`src/rtl/cplx_operand_fetch_pkg.sv`:
```
// Shared types and helpers for the complex operand fetch sequencer:
// FSM state encoding, complex word layout constants and conjugation.
package cplx_fetch_pkg;

  typedef enum logic [1:0] {IDLE, ISSUE, DRAIN, DONE} fetch_state_t;

  localparam int CPLX_W        = 48;
  localparam int HALF_W        = 24;
  localparam int IMAG_SIGN_BIT = 23;

  // Conjugate of a packed {real, imag} FP word: flip only the imaginary sign.
  function automatic logic [CPLX_W-1:0] cplx_conj(input logic [CPLX_W-1:0] w);
    return {w[CPLX_W-1:HALF_W], ~w[IMAG_SIGN_BIT], w[IMAG_SIGN_BIT-1:0]};
  endfunction

endpackage

```
`src/rtl/cplx_operand_fetch_valid_delay_line.sv`:
```
// Fixed-depth shift register carrying {valid, last} flags alongside the
// read/multiply pipeline; clearing it on reset discards in-flight products.
module valid_delay_line
  import cplx_fetch_pkg::*;
#(
  parameter int DEPTH = 6
) (
  input  logic clock,
  input  logic reset_n,
  input  logic in_valid,
  input  logic in_last,
  output logic out_valid,
  output logic out_last
);

  logic [1:0] stage [DEPTH];

  always_ff @(posedge clock or negedge reset_n) begin
    if (!reset_n) begin
      for (int i = 0; i < DEPTH; i++) stage[i] <= 2'b00;
    end else begin
      stage[0] <= {in_valid, in_last};
      for (int i = 1; i < DEPTH; i++) stage[i] <= stage[i-1];
    end
  end

  assign out_valid = stage[DEPTH-1][1];
  assign out_last  = stage[DEPTH-1][0];

endmodule

```
`src/rtl/cplx_operand_fetch.sv`:
```
// Walks row ROW of Y and column COL of V through two read SRAMs and feeds
// the complex multiplier operands. Optional macro: CPLX_FETCH_CONJ_EN.
module cplx_operand_fetch
  import cplx_fetch_pkg::*;
#(
  parameter int DATA_W   = CPLX_W,
  parameter int DIM      = 8,
  parameter int LOG_DIM  = 3,
  parameter int ADDR_W   = 6,
  parameter int RD_LAT   = 1,
  parameter int MULT_LAT = 4
) (
  input  logic              clock,
  input  logic              reset_n,
  input  logic              start,
  input  logic [LOG_DIM-1:0] row_idx,
  input  logic [LOG_DIM-1:0] col_idx,
`ifdef CPLX_FETCH_CONJ_EN
  input  logic              conj,
`endif
  output logic              busy,
  output logic [ADDR_W-1:0] y_addr,
  output logic [ADDR_W-1:0] v_addr,
  output logic              rd_en,
  input  logic [DATA_W-1:0] y_rdata,
  input  logic [DATA_W-1:0] v_rdata,
  output logic [DATA_W-1:0] in1,
  output logic [DATA_W-1:0] in2,
  output logic              prod_valid,
  output logic              prod_last,
  output logic              done
);

  localparam int PIPE_DEPTH = RD_LAT + 1 + MULT_LAT;
  localparam logic [LOG_DIM-1:0] K_LAST = LOG_DIM'(DIM - 1);

  fetch_state_t state, next_state;
  logic [LOG_DIM-1:0] row_q, col_q, k_q;
  logic rd_pipe [RD_LAT];
  logic accept, issue_last, capture;

  assign accept     = (state == IDLE) && start;
  assign issue_last = (state == ISSUE) && (k_q == K_LAST);
  assign capture    = rd_pipe[RD_LAT-1];

  always_ff @(posedge clock or negedge reset_n) begin
    if (!reset_n) state <= IDLE;
    else          state <= next_state;
  end

  always_comb begin
    next_state = state;
    case (state)
      IDLE:    if (start)           next_state = ISSUE;
      ISSUE:   if (k_q == K_LAST)   next_state = DRAIN;
      DRAIN:   if (prod_last)       next_state = DONE;
      DONE:                         next_state = IDLE;
      default:                      next_state = IDLE;
    endcase
  end

  always_comb begin
    busy  = (state != IDLE);
    rd_en = (state == ISSUE);
    done  = (state == DONE);
  end

  // k saturates at DIM-1 so the addresses hold their last value through DRAIN.
  always_ff @(posedge clock or negedge reset_n) begin
    if (!reset_n) begin
      row_q <= '0;
      col_q <= '0;
      k_q   <= '0;
    end else if (accept) begin
      row_q <= row_idx;
      col_q <= col_idx;
      k_q   <= '0;
    end else if (state == ISSUE && k_q != K_LAST) begin
      k_q <= k_q + 1'b1;
    end
  end

  assign y_addr = {row_q, k_q};
  assign v_addr = {k_q, col_q};

  always_ff @(posedge clock or negedge reset_n) begin
    if (!reset_n) begin
      for (int i = 0; i < RD_LAT; i++) rd_pipe[i] <= 1'b0;
    end else begin
      rd_pipe[0] <= rd_en;
      for (int i = 1; i < RD_LAT; i++) rd_pipe[i] <= rd_pipe[i-1];
    end
  end

`ifdef CPLX_FETCH_CONJ_EN
  logic conj_q;

  always_ff @(posedge clock or negedge reset_n) begin
    if (!reset_n)    conj_q <= 1'b0;
    else if (accept) conj_q <= conj;
  end
`endif

  always_ff @(posedge clock or negedge reset_n) begin
    if (!reset_n) begin
      in1 <= '0;
      in2 <= '0;
    end else if (capture) begin
      in1 <= y_rdata;
`ifdef CPLX_FETCH_CONJ_EN
      in2 <= conj_q ? cplx_conj(v_rdata) : v_rdata;
`else
      in2 <= v_rdata;
`endif
    end
  end

  valid_delay_line #(
    .DEPTH(PIPE_DEPTH)
  ) u_valid_delay (
    .clock    (clock),
    .reset_n  (reset_n),
    .in_valid (rd_en),
    .in_last  (issue_last),
    .out_valid(prod_valid),
    .out_last (prod_last)
  );

endmodule

```
`config.mk`:
```
export PLATFORM = ihp-sg13g2
export DESIGN_NAME = cplx_operand_fetch
export DESIGN_NICKNAME = d
export VERILOG_FILES = /design/src/rtl/cplx_operand_fetch_pkg.sv /design/src/rtl/cplx_operand_fetch_valid_delay_line.sv /design/src/rtl/cplx_operand_fetch.sv
export SDC_FILE = /design/constraint.sdc
export NUM_CORES = 1
export LEC_CHECK = 0
export BUFFER_PORTS_ARGS = -buffer_cell sg13g2_buf_4
export CORE_MARGIN = 18
export CORE_UTILIZATION = 48
export CTS_CLUSTER_DIAMETER = 50
export DETAILED_ROUTE_END_ITERATION = 8
export MAX_ROUTING_LAYER = Metal4
export PLACE_DENSITY_LB_ADDON = 0.2
export SLEW_MARGIN = 10
export SYNTH_ARGS = -nofsm -noshare
export SYNTH_HDL_FRONTEND = slang
export SYNTH_HIERARCHICAL = 1
export SYNTH_SLANG_ARGS = --single-unit
export TNS_END_PERCENT = 10
```
`constraint.sdc`:
```
create_clock -name clock -period 1.05 [get_ports clock]
set_clock_uncertainty 0.05 [all_clocks]
set_input_delay 0.105 -clock clock [delete_from_list [all_inputs] [get_ports clock]]
set_output_delay 0.105 -clock clock [all_outputs]
set_load 0.02 [all_outputs]
```
# Word level (Yosys, flattened, before mapping)
# Index checks and enable logic that the tools add are counted.
op_classes:
  reduce_logical: 7
  n_mux: 6
  n_addsub: 1
  n_eq_ne: 8
ops:
  columns: ["operator", "n"]
  rows:
  - ["case mux 2 bit (4 select lines)", 1]
  - ["2-to-1 mux 2 bit", 3]
  - ["2-to-1 mux 3 bit", 2]
  - ["== test 2 bit (second input constant)", 2]
  - ["!= test 2 x 1 -> 1 bit (second input constant)", 2]
  - ["nonzero test 2 bit", 2]
  - ["adder 3 x 1 -> 3 bit (second input constant)", 1]
  - ["== test 3 bit (second input constant)", 1]
  - ["logical AND 1 bit", 3]
  - ["!= test 3 bit (second input constant)", 1]
  - ["AND reduction 3 bit", 1]
  - ["== test 2 x 1 -> 1 bit (second input constant)", 1]
  - ["zero test 2 bit", 1]
  - ["!= test 2 bit (second input constant)", 1]
word_totals:
  inputBits: 105
  output_inout_bits: 113
  ff_bits: 120
  wordCells: 35

# Logic depth before layout (Yosys ltp)
# Gate-level depths: netlist of the first run.
logic_depth:
  ltp_word: 4
  mapped_depth: 4
  depth_no_buf: 3

# Cells and area by module
# The synthesis of the first run kept the hierarchy.
modules_own_cells:
  columns: ["module", "area_per_inst_um2", "cells_each", "n_inst"]
  rows:
  - ["cplx_operand_fetch", 7566.0, 248, 1]
  - ["valid_delay_line", 587.9, 12, 1]

# Worst setup path after synthesis of the first run
# No wires, ideal clock.
synth_timing:
  path_kind: "flip-flop to flip-flop"
  start: "register state[0]"
  end: "register k_q[0]"
  setup_ps: 118
  arrival_ps: 735
  setup_slack_ps: 147
  stages_incl_launch_ff: 4
  path_cell_list: "dfrbpq_1 > nor2b_1 > or2_1 > and3_1"
synth_between:
  elab_chain_len: 3
synth_lines:
  columns: ["item", "line", "text"]
  rows:
  - ["start: declaration", "cplx_operand_fetch.sv:37", "fetch_state_t state, next_state;"]
  - ["start signal: assignment", "cplx_operand_fetch.sv:48", "else state <= next_state;"]
  - ["== test 2 x 1 -> 1 bit", null, null]
  - ["named net rd_en", "cplx_operand_fetch.sv:24", "output logic rd_en,"]
  - ["logical AND 1 bit", "cplx_operand_fetch.sv:78", "end else if (state == ISSUE && k_q != K_LAST) begin"]
  - ["nonzero test 2 bit (no source line)", null, null]
  - ["end signal: assignment", "cplx_operand_fetch.sv:79", "k_q <= k_q + 1'b1;"]
  - ["end: declaration", "cplx_operand_fetch.sv:38", "logic [LOG_DIM-1:0] row_q, col_q, k_q;"]
# The timed path passes the listed nets, and every way through them passes these cells.
# A chain may end at the register's enable or synchronous reset.

# Worst setup path in the final report of the first run
layout_timing:
  start: "register state[0]"
  end: "output rd_en"
layout_between:
  elab_chain_len: 1
layout_lines:
  columns: ["item", "line", "text"]
  rows:
  - ["== test 2 x 1 -> 1 bit", "cplx_operand_fetch.sv:64", "rd_en = (state == ISSUE);"]
  - ["end: declaration", "cplx_operand_fetch.sv:24", null]
# No other way between the ends.

==> results.sh, run 1 <==
export IMPL_grt_pass1_vias=3977
export IMPL_wirelength_um=21930
export IMPL_drv_cap=0
export IMPL_finalHoldViolations=0
export IMPL_h_tree_depth=5
export IMPL_finalCritPeriodShare_pct=99.93
export IMPL_die_height_um=166.3
export IMPL_synthTopCellsByArea="dfrbpq_1 72%, mux2_1 23%, buf_8 1.4%"
export IMPL_cpPeakStageDelay_ns=0.22
export IMPL_cts_tree="done"
export IMPL_power_total_mw=20.68
export IMPL_power_density_mw_per_mm2=1462
export IMPL_dieArea_sq_mm=0.02767
export IMPL_grt_max_degree=17
export IMPL_status="finished, violations left"
export IMPL_fmax_ghz=0.9530
export IMPL_tap_cells=0
export IMPL_placed_area_sq_mm=0.01150
export IMPL_nNetsFinal=767
export IMPL_yosysWarnings=4
export IMPL_avgSynthCellArea_sq_um=31.36
export IMPL_n_fill_cell=467
export IMPL_layout_min_cycle_time_ns=1.049
export IMPL_tns_ns=0
export IMPL_cp_arrival_ns=0.89
export IMPL_drive_gt1_share_pct=44.31
export IMPL_drt_antenna_violating_nets=0
export IMPL_cp_end_kind="primary output"
export IMPL_num_rows=34
export IMPL_synth_top_area_cell="dfrbpq_1"
export IMPL_mappedNetlistNets=365
export IMPL_critPathRequiredTime_ns=0.89
export IMPL_antenna_cells=0
export IMPL_crit_chain="nor2b_2 -> buf_8"
export IMPL_initial_core_util_pct=48.77
export IMPL_max_vdd_ir_drop_v=0.01246
export IMPL_setup_viol=0
export IMPL_start_kind="flip-flop"
export IMPL_leakage_nw=344.4
export IMPL_dpl_hpwl_um=14200
export IMPL_fp_coreArea_sq_mm=0.01672
export IMPL_cts_buffers=49
export IMPL_die_width_um=166.3
export IMPL_drt_metal2_wl_um=12920
export IMPL_slew_viol_final=0
export IMPL_first_pass_iters=4
export IMPL_drv_fanout=1
export IMPL_yosysMostFrequentCell="dfrbpq_1"
export IMPL_clockRootBuffer="buf_4"
export IMPL_clock_latency_ns=0.42
export IMPL_antenna_found_initial=0
export IMPL_io_pin_count=218
export IMPL_grt_pass1_wl_um=32860
export IMPL_fin_area_sq_mm=0.01414
export IMPL_wl_per_cell_um=32.82
export IMPL_violations="max-fanout violations"
export IMPL_worst_path_buf_inv=1
export IMPL_drc=0
export IMPL_critical_path_max_fanout=7
export IMPL_cp_top_family="flip-flops"
export IMPL_hp_class="reg -> reg"
export IMPL_synth_main_ff_cell="dfrbpq_1"
export IMPL_syn_cell_area_sq_mm=0.008154
export IMPL_synth_top_area_share_pct=72.10
export IMPL_path_class="reg -> out"
export IMPL_via_count=3546
export IMPL_synth_common_cells="120 x dfrbpq_1, 102 x mux2_1, 5 x buf_2, 5 x buf_8"
export IMPL_path_clk_slew_ns=0.04
export IMPL_slowest_stage="dfrbpq_2"
export IMPL_wl_metal3_um=8808
export IMPL_io_buffers=217
export IMPL_area_growth_pct=73.45
export IMPL_max_slew_margin_pct=89.75
export IMPL_cts_sinks=120
export IMPL_overflow=0
export IMPL_rsz0062_at_grt="true"
export IMPL_ys_seq_area_share_pct=72.10
export IMPL_clk_path_buf_depth=3
export IMPL_vias_per_cell=5.308
export IMPL_worst_pin_slew_ns=0.2569
export IMPL_detail_route_iter0_violations=144
export IMPL_metal4_length_um=199
export IMPL_gp_congestion=0.7071
export IMPL_postSynthCellCount=260
export IMPL_synth_distinct_cells=23
export IMPL_grtUsageTotal_pct=15.02
export IMPL_synth_seq_cells=120
layer usage:
| layer | vias to the layer above | share of wire [%] | GRT usage, % |
|---|---|---|---|
| Metal4 | 0 | 0.91 | 0 |
| Metal3 | 38 | 40 | 15.31 |
| Metal1 | 1827 | - | - |
| Metal5 | - | 0 | - |
| Metal2 | 1681 | 59 | 29.67 |
cells by family (layout without fill, tap and decap cells):
family | Yosys count | after routing | share of synthesized area (%)
buf+inv | 17 | 425 | 2.648
compound gates | 5 | 5 | 0.6448
mux | 102 | 102 | 22.70
flops | 120 | 120 | 72.10
simple gates | 16 | 16 | 1.914
power breakdown:
part	internal, mW	switching [mW]	total (mW)
Clock	2.28	1.37	3.65
Combinational	4.02	2.99	7.00
Sequential	9.10	0.923	10.0
path summary, 6_finish.rpt:
path	to	depth (start not counted)	from	slack [ns]
max	rd_en	2	state[0]	0.0007
min in group asynchronous	u_valid_delay/stage[10]	3	reset_n	0.27
max reg2reg	in2[29]	3	capture	0.06
min	u_valid_delay/stage[5]	0	u_valid_delay/stage[7]	0.14
min reg2reg	u_valid_delay/stage[5]	0	u_valid_delay/stage[7]	0.14
max in group asynchronous	in1[29]	5	reset_n	0.30
through the flow:
step | utilization [%] | setup WS (ns) | instances | hold slack [ns]
floorplan | - | 0.1473 | 260 | 0.1336
global placement | 68.79 | 0.1150 | 505 | 0.1343
detailed placement | 68.79 | 0.08504 | 505 | 0.1342
CTS | 84.51 | -0.01675 | 668 | 0.1417
global route | 84.60 | -0.06597 | 668 | 0.1473
finish | 84.60 | 0.0006907 | 668 | 0.1404
final cells by class:
cell class                 count  area (sq um)  share of cell area (%)
clock buffer                  49         856.4                   6.055
clock inverter                 8         43.55                  0.3079
inverter                       3         16.33                  0.1155
multi-input combinational    123          2063                   14.59
sequential                   120          5882                   41.59
timing repair buffer         365          5282                   37.34
sequential cells by signal (all words and copies together) (netlist names):
signal,flops
capture,1
col_q,3
in1,48
in2,48
k_q,3
row_q,3
state,2
u_valid_delay/out_last,1
u_valid_delay/out_valid,1
u_valid_delay/stage,10
worst reg2reg max path: stages (launching register included):
cell and delay (ns):
dfrbpq_1 0.26, buf_2 0.17, buf_2 0.18, mux2_1 0.21
cells in the final DEF (no fill, tap or decap), types with 3 or more instances in the layout:
master         instances
buf_4                252
dfrbpq_1             118
dlygate4sd3_1        104
mux2_1               102
buf_8                 20
buf_1                 19
buf_2                 19
inv_1                 11
nand3_1                3
timing repair:
action,CTS,global route
setup buffers,2,0
gates cloned,0,0
gates resized for setup,4,2
endpoints found under the setup margin,3,5
hold buffers,104,0
endpoints found under the hold margin,117,0
pin swaps,1,1
Power figures use the tool's default switching activity.
==> inputs of run 2 (changes only) <==
--- a/config.mk
+++ b/config.mk
@@ -5,11 +5,12 @@
 export SDC_FILE = /design/constraint.sdc
 export NUM_CORES = 1
 export LEC_CHECK = 0
-export BUFFER_PORTS_ARGS = -buffer_cell sg13g2_buf_4
 export CORE_MARGIN = 18
-export CORE_UTILIZATION = 48
+export CORE_UTILIZATION = 50
 export CTS_CLUSTER_DIAMETER = 50
 export DETAILED_ROUTE_END_ITERATION = 8
+export DONT_BUFFER_PORTS = 1
+export HOLD_SLACK_MARGIN = 0.12
 export MAX_ROUTING_LAYER = Metal4
 export PLACE_DENSITY_LB_ADDON = 0.2
 export SLEW_MARGIN = 10
==> run 2 against run 1 <==
Effect of this change:
- the run ends with negative hold slack, max-fanout violations unresolved
- first-iteration DRC count increased by 19%
- worst hold slack got worse by 0.40 ns
- clock-buffer cell count unchanged
- clock power about the same
- routed wire length decreased by 6.8%
- critical path type unchanged
==> results.sh, run 2 (same netlist as run 1, synthesis figures left out) <==
export IMPL_vias_per_cell=6.225
export IMPL_fmax_ghz=0.9688
export IMPL_clock_latency_ns=0.41
export IMPL_violations="negative hold slack, max-fanout violations"
export IMPL_reg2reg_to="col_q[1]"
export IMPL_layout_min_cycle_time_ns=1.032
export IMPL_grtUsageTotal_pct=12.53
export IMPL_dpl_hpwl_um=11170
export IMPL_fp_coreArea_sq_mm=0.01587
export IMPL_grt_use_metal4_pct=0.01722
export IMPL_r2r_setup_slack_ns=0.08
export IMPL_die_height_um=163.7
export IMPL_h_tree_depth=5
export IMPL_cp_end_kind="primary output"
export IMPL_top_usage_layer="Metal2"
export IMPL_leakage_nw=401.0
export IMPL_power_total_mw=18.36
export IMPL_grtUsagemetal2_pct=23.30
export IMPL_grt_pass1_wl_um=25940
export IMPL_clockRootBuffer="buf_4"
export IMPL_detail_route_iter0_violations=172
export IMPL_clk_path_buf_depth=3
export IMPL_path_clk_slew_ns=0.04
export IMPL_power_density_mw_per_mm2=1563
export IMPL_tap_cells=0
export IMPL_mostFrequentLayoutCell="dlygate4sd3_1"
export IMPL_io_pin_count=218
export IMPL_drive_gt1_share_pct=14.31
export IMPL_finalNonFillerCells=489
export IMPL_wirelength_um=20430
export IMPL_finalCritPeriodShare_pct=98.31
export IMPL_use_metal3_pct=13.86
export IMPL_wl_per_cell_um=41.78
export IMPL_critPathRequiredTime_ns=0.89
export IMPL_overflow=0
export IMPL_antenna_cells=0
export IMPL_setup_slack_ns=0.01776
export IMPL_n_fill_cell=509
export IMPL_timing_hold_ws_ns=-0.2552
export IMPL_setup_viol=0
export IMPL_layout_common_cells="160 x dlygate4sd3_1, 118 x dfrbpq_1, 102 x mux2_1, 35 x buf_4, 19 x buf_8"
export IMPL_cts_sinks=120
export IMPL_placed_area_sq_mm=0.008148
export IMPL_nNetsFinal=588
export IMPL_drc=0
export IMPL_grt_pass1_vias=3022
export IMPL_critical_path_max_fanout=4
export IMPL_pre_cts_ws_ns=0.05607
export IMPL_drt_antenna_violating_nets=0
export IMPL_initial_core_util_pct=51.39
export IMPL_status="finished, violations left"
export IMPL_rsz0062_at_grt="true"
export IMPL_drv_fanout=1
export IMPL_gp_congestion=0.7290
export IMPL_fin_util_pct=74.03
export IMPL_io_buffers=0
export IMPL_path_class="reg -> out"
export IMPL_finalHoldViolations=120
export IMPL_fin_area_sq_mm=0.01175
export IMPL_antenna_found_initial=0
export IMPL_top_regs="in1 (48), in2 (48), u_valid_delay/stage (10)"
export IMPL_grt_max_degree=121
export IMPL_first_pass_iters=4
export IMPL_dieArea_sq_mm=0.02680
export IMPL_die_width_um=163.7
export IMPL_cp_arrival_ns=0.88
export IMPL_place_inst=265
export IMPL_max_vdd_ir_drop_v=0.01948
export IMPL_max_slew_margin_pct=91.05
export IMPL_cts_buffers=49
export IMPL_r2r_start="state[0]"
export IMPL_num_rows=33
export IMPL_cts_tree="done"
export IMPL_worst_pin_slew_ns=0.2244
export IMPL_start_kind="flip-flop"
export IMPL_hp_class="in -> async"
export IMPL_via_count=3044
export IMPL_area_growth_pct=44.06
export IMPL_r2r_cells=5
export IMPL_drv_cap=0
export IMPL_slew_viol_final=0
[run 2: cell count changes in the layout (fill, tap and decap cells not counted), sizes merged]
cell	change
buf	-235
dlygate4sd3	+56
[run 2: layer usage]
layer | wire (um) | vias up
Metal5 | 0 | -
Metal4 | 263 | 0
Metal3 | 8607 | 47
Metal2 | 11560 | 1528
Metal1 | - | 1469
[run 2: worst max-delay path: stages, from the launching register on]
cell and delay (ns):
dfrbpq_2 0.20, buf_2 0.08, nor2_2 0.10, inv_2 0.08
[run 2: power breakdown]
group	internal, mW	total (mW)	switching [mW]
logic	2.13	3.31	1.19
clock network	2.28	3.66	1.38
registers	9.12	11.4	2.26
total	13.5	18.4	4.83
[run 2: how the worst max path moves through the flow]
stage / from / end / slack (ns) / cells after the start
final: state[0] / busy / 0.02 / 3
after global routing: state[0] / busy / -0.04 / 3
after CTS: state[0] / rd_en / -0.01 / 2
after detailed placement: state[0] / k_q[0] / 0.06 / 3
after global placement: state[0] / k_q[0] / 0.10 / 3
after floorplan: state[0] / k_q[0] / 0.15 / 3
[run 2: layout make-up]
type                            instances  area, sq um  share of cell area [%]
Sequential cell                       120         5882                   50.08
Timing Repair Buffer                  186         2883                   24.54
Inverter                                3        18.14                  0.1545
Clock inverter                          8        43.55                  0.3707
Clock buffer                           49        856.4                   7.291
Multi-Input combinational cell        123         2063                   17.56
[run 2: what timing repair did]
| item | in CTS | in global routing |
|---|---|---|
| hold buffers | 101 | 59 |
| setup buffers | 1 | 6 |
| setup endpoints to repair | 2 | 5 |
| gates resized for setup | 4 | 4 |
| pin swaps | 0 | 1 |
| hold endpoints to repair | 226 | 179 |
[run 2: through the flow]
| step | setup TNS [ns] | hold slack (ns) |
|---|---|---|
| 2_1_floorplan | 0 | 0.1336 |
| 3_3_place_gp | 0 | 0.1339 |
| 3_5_place_dp | 0 | 0.1342 |
| 4_1_cts | -0.01329 | -0.2395 |
| 5_1_grt | -0.06468 | -0.2635 |
| 6_report | 0 | -0.2552 |
==> inputs of run 3 (changes only) <==
--- a/config.mk
+++ b/config.mk
@@ -10,7 +10,6 @@
 export CTS_CLUSTER_DIAMETER = 50
 export DETAILED_ROUTE_END_ITERATION = 8
 export DONT_BUFFER_PORTS = 1
-export HOLD_SLACK_MARGIN = 0.12
 export MAX_ROUTING_LAYER = Metal4
 export PLACE_DENSITY_LB_ADDON = 0.2
 export SLEW_MARGIN = 10
==> run 3 against run 2 <==
Effect of this change:
- the flow still finishes with violations (negative hold slack, max-fanout violations)
- utilization decreased by 5.9 points
- largest power group unchanged
- critical path type unchanged
- routed wire length is 8.6% lower
- clock power hardly changed
- worst hold slack better by 0.0028 ns
- register-to-register slack worse by 0.02 ns
- highest routed layer unchanged
- design area fell by 7.9%
- maximum frequency is 0.26% higher
- non-clock buffer count down 57
- critical endpoint is now rd_en
- combinational power decreased by 5%
- sequential cell count stayed put
- cell count shrank 12%
==> results.sh, run 3 (same netlist as run 1, synthesis figures left out) <==
export IMPL_rsz0062_at_grt="true"
export IMPL_switching_share_pct=26.02
export IMPL_path_class="reg -> out"
export IMPL_finalCritPeriodShare_pct=98.05
export IMPL_r2r_cells=5
export IMPL_sequentialPowerShare_pct=62.6
export IMPL_power_density_mw_per_mm2=1677
export IMPL_drt_antenna_violating_nets=0
export IMPL_place_inst=265
export IMPL_finalNonFillerCells=432
export IMPL_worst_pin_slew_ns=0.2161
export IMPL_p_comb_share_pct=17.4
export IMPL_path_clk_slew_ns=0.04
export IMPL_reg2reg_to="row_q[2]"
export IMPL_fp_coreArea_sq_mm=0.01587
export IMPL_r2r_setup_slack_ns=0.06
export IMPL_finalHoldViolations=120
export IMPL_critical_path_max_fanout=4
export IMPL_tap_cells=0
export IMPL_layout_min_cycle_time_ns=1.030
export IMPL_top_regs="in1 (48), in2 (48), u_valid_delay/stage (10)"
export IMPL_max_vdd_ir_drop_v=0.01542
export IMPL_drc=0
export IMPL_hp_class="in -> async"
export IMPL_wirelength_um=18670
export IMPL_overflow=0
export IMPL_fmax_ghz=0.9713
export IMPL_crit_start="state[0]"
export IMPL_drv_fanout=1
export IMPL_clockRootBuffer="buf_4"
export IMPL_grt_max_degree=121
export IMPL_endpoint="rd_en"
export IMPL_p_int_mw=13.42
export IMPL_topRoutingLayerUsed="Metal4"
export IMPL_drt_metal2_wl_um=10430
export IMPL_area_growth_pct=32.64
export IMPL_num_rows=33
export IMPL_metal4_length_um=125
export IMPL_io_pin_count=218
export IMPL_leakage_nw=435.2
export IMPL_wl_per_cell_um=43.21
export IMPL_clock_latency_ns=0.41
export IMPL_gp_congestion=0.7290
export IMPL_cp_end_kind="primary output"
export IMPL_detail_route_iter0_violations=92
export IMPL_drv_cap=0
export IMPL_die_height_um=163.7
export IMPL_io_buffers=0
export IMPL_drive_gt1_share_pct=16.20
export IMPL_slew_viol_final=0
export IMPL_cp_arrival_ns=0.87
export IMPL_p_sw_mw=4.718
export IMPL_fin_area_sq_mm=0.01082
export IMPL_antenna_found_initial=0
export IMPL_critPathRequiredTime_ns=0.89
export IMPL_die_width_um=163.7
export IMPL_wl_metal3_um=8111
export IMPL_violations="negative hold slack, max-fanout violations"
export IMPL_mostFrequentLayoutCell="dfrbpq_1"
export IMPL_h_tree_depth=5
export IMPL_clk_path_buf_depth=3
export IMPL_first_pass_iters=4
export IMPL_placed_area_sq_mm=0.008148
export IMPL_cts_tree="done"
export IMPL_grtUsageTotal_pct=12.53
export IMPL_nNetsFinal=531
export IMPL_max_slew_margin_pct=91.38
export IMPL_clkPwrFrac_pct=20.0
export IMPL_setup_viol=0
export IMPL_pre_cts_ws_ns=0.05607
export IMPL_r2r_start="state[0]"
export IMPL_vias_per_cell=6.343
export IMPL_n_fill_cell=591
export IMPL_timing_hold_ws_ns=-0.2524
export IMPL_grt_pass1_vias=3022
export IMPL_antenna_cells=0
export IMPL_cts_sinks=120
export IMPL_initial_core_util_pct=51.39
export IMPL_layout_common_cells="118 x dfrbpq_1, 103 x dlygate4sd3_1, 102 x mux2_1, 35 x buf_4, 19 x buf_8"
export IMPL_grt_pass1_wl_um=25940
export IMPL_cts_buffers=49
export IMPL_status="finished, violations left"
export IMPL_via_count=2740
export IMPL_setup_slack_ns=0.02047
export IMPL_dieArea_sq_mm=0.02680
export IMPL_start_kind="flip-flop"
export IMPL_dpl_hpwl_um=11170
[run 3: cell types whose count changed in the layout (fill, tap and decap cells not counted)]
| cell | previous run | this run |
|---|---|---|
| dlygate4sd3_1 | 160 | 103 |
[run 3: stage by stage]
| step | TNS (ns) | utilization, % | hold slack, ns | total power, mW |
|---|---|---|---|---|
| final | 0 | 68.16 | -0.2524 | 18.14 |
| after global routing | -0.05962 | 68.16 | -0.2638 | 18.84 |
| after CTS | -0.01329 | 67.52 | -0.2395 | 17.92 |
| after detailed placement | 0 | 51.36 | 0.1342 | 14.05 |
| after global placement | 0 | 51.36 | 0.1339 | 14.00 |
| after floorplan | 0 | - | 0.1336 | 13.24 |
[run 3: metal layers]
metal   up-vias  GRT usage [%]
Metal5        -              -
Metal4        0        0.01722
Metal3       35          13.86
Metal2     1351          23.30
Metal1     1354              -
[run 3: layout make-up]
cell class	count	area [sq um]	area share [%]
multi-input cells	123	2063	19.07
repair buffers	129	1952	18.05
inverters	3	18.14	0.1678
clock buffers	49	856.4	7.918
flip-flops and latches	120	5882	54.39
clock inverters	8	43.55	0.4026
[run 3: worst min path at each step]
| stage | start | endpoint | slack, ns | depth (start not counted) |
|---|---|---|---|---|
| 6_report | reset_n | u_valid_delay/stage[10] | -0.25 | 0 |
| 5_1_grt | reset_n | u_valid_delay/stage[8] | -0.26 | 0 |
| 4_1_cts | reset_n | u_valid_delay/stage[6] | -0.24 | 0 |
| 3_5_place_dp | u_valid_delay/stage[5] | u_valid_delay/stage[3] | 0.13 | 0 |
| 3_3_place_gp | u_valid_delay/stage[7] | u_valid_delay/stage[5] | 0.13 | 0 |
| 2_1_floorplan | u_valid_delay/stage[2] | u_valid_delay/out_last | 0.13 | 0 |
[run 3: critical path, cell delays in order, from the launching register on]
cell,delay (ns)
dfrbpq_2,0.20
nor2b_2,0.15
buf_8,0.11
[run 3: power groups by stage]
stage | Sequential, mW | Combinational [mW] | Clock [mW]
finish | 11.4 | 3.15 | 3.63
global route | 11.5 | 3.39 | 3.91
CTS | 11.3 | 2.96 | 3.62
detailed placement | 11.4 | 2.70 | 0
global placement | 11.4 | 2.61 | 0
floorplan | 10.9 | 2.38 | 0
[run 3: what timing repair did]
action | in CTS | in global routing
endpoints found under the hold margin | 226 | 122
pin swaps | 0 | 1
resized for setup | 4 | 4
endpoints found under the setup margin | 2 | 5
setup buffers | 1 | 6
hold buffers | 101 | 2
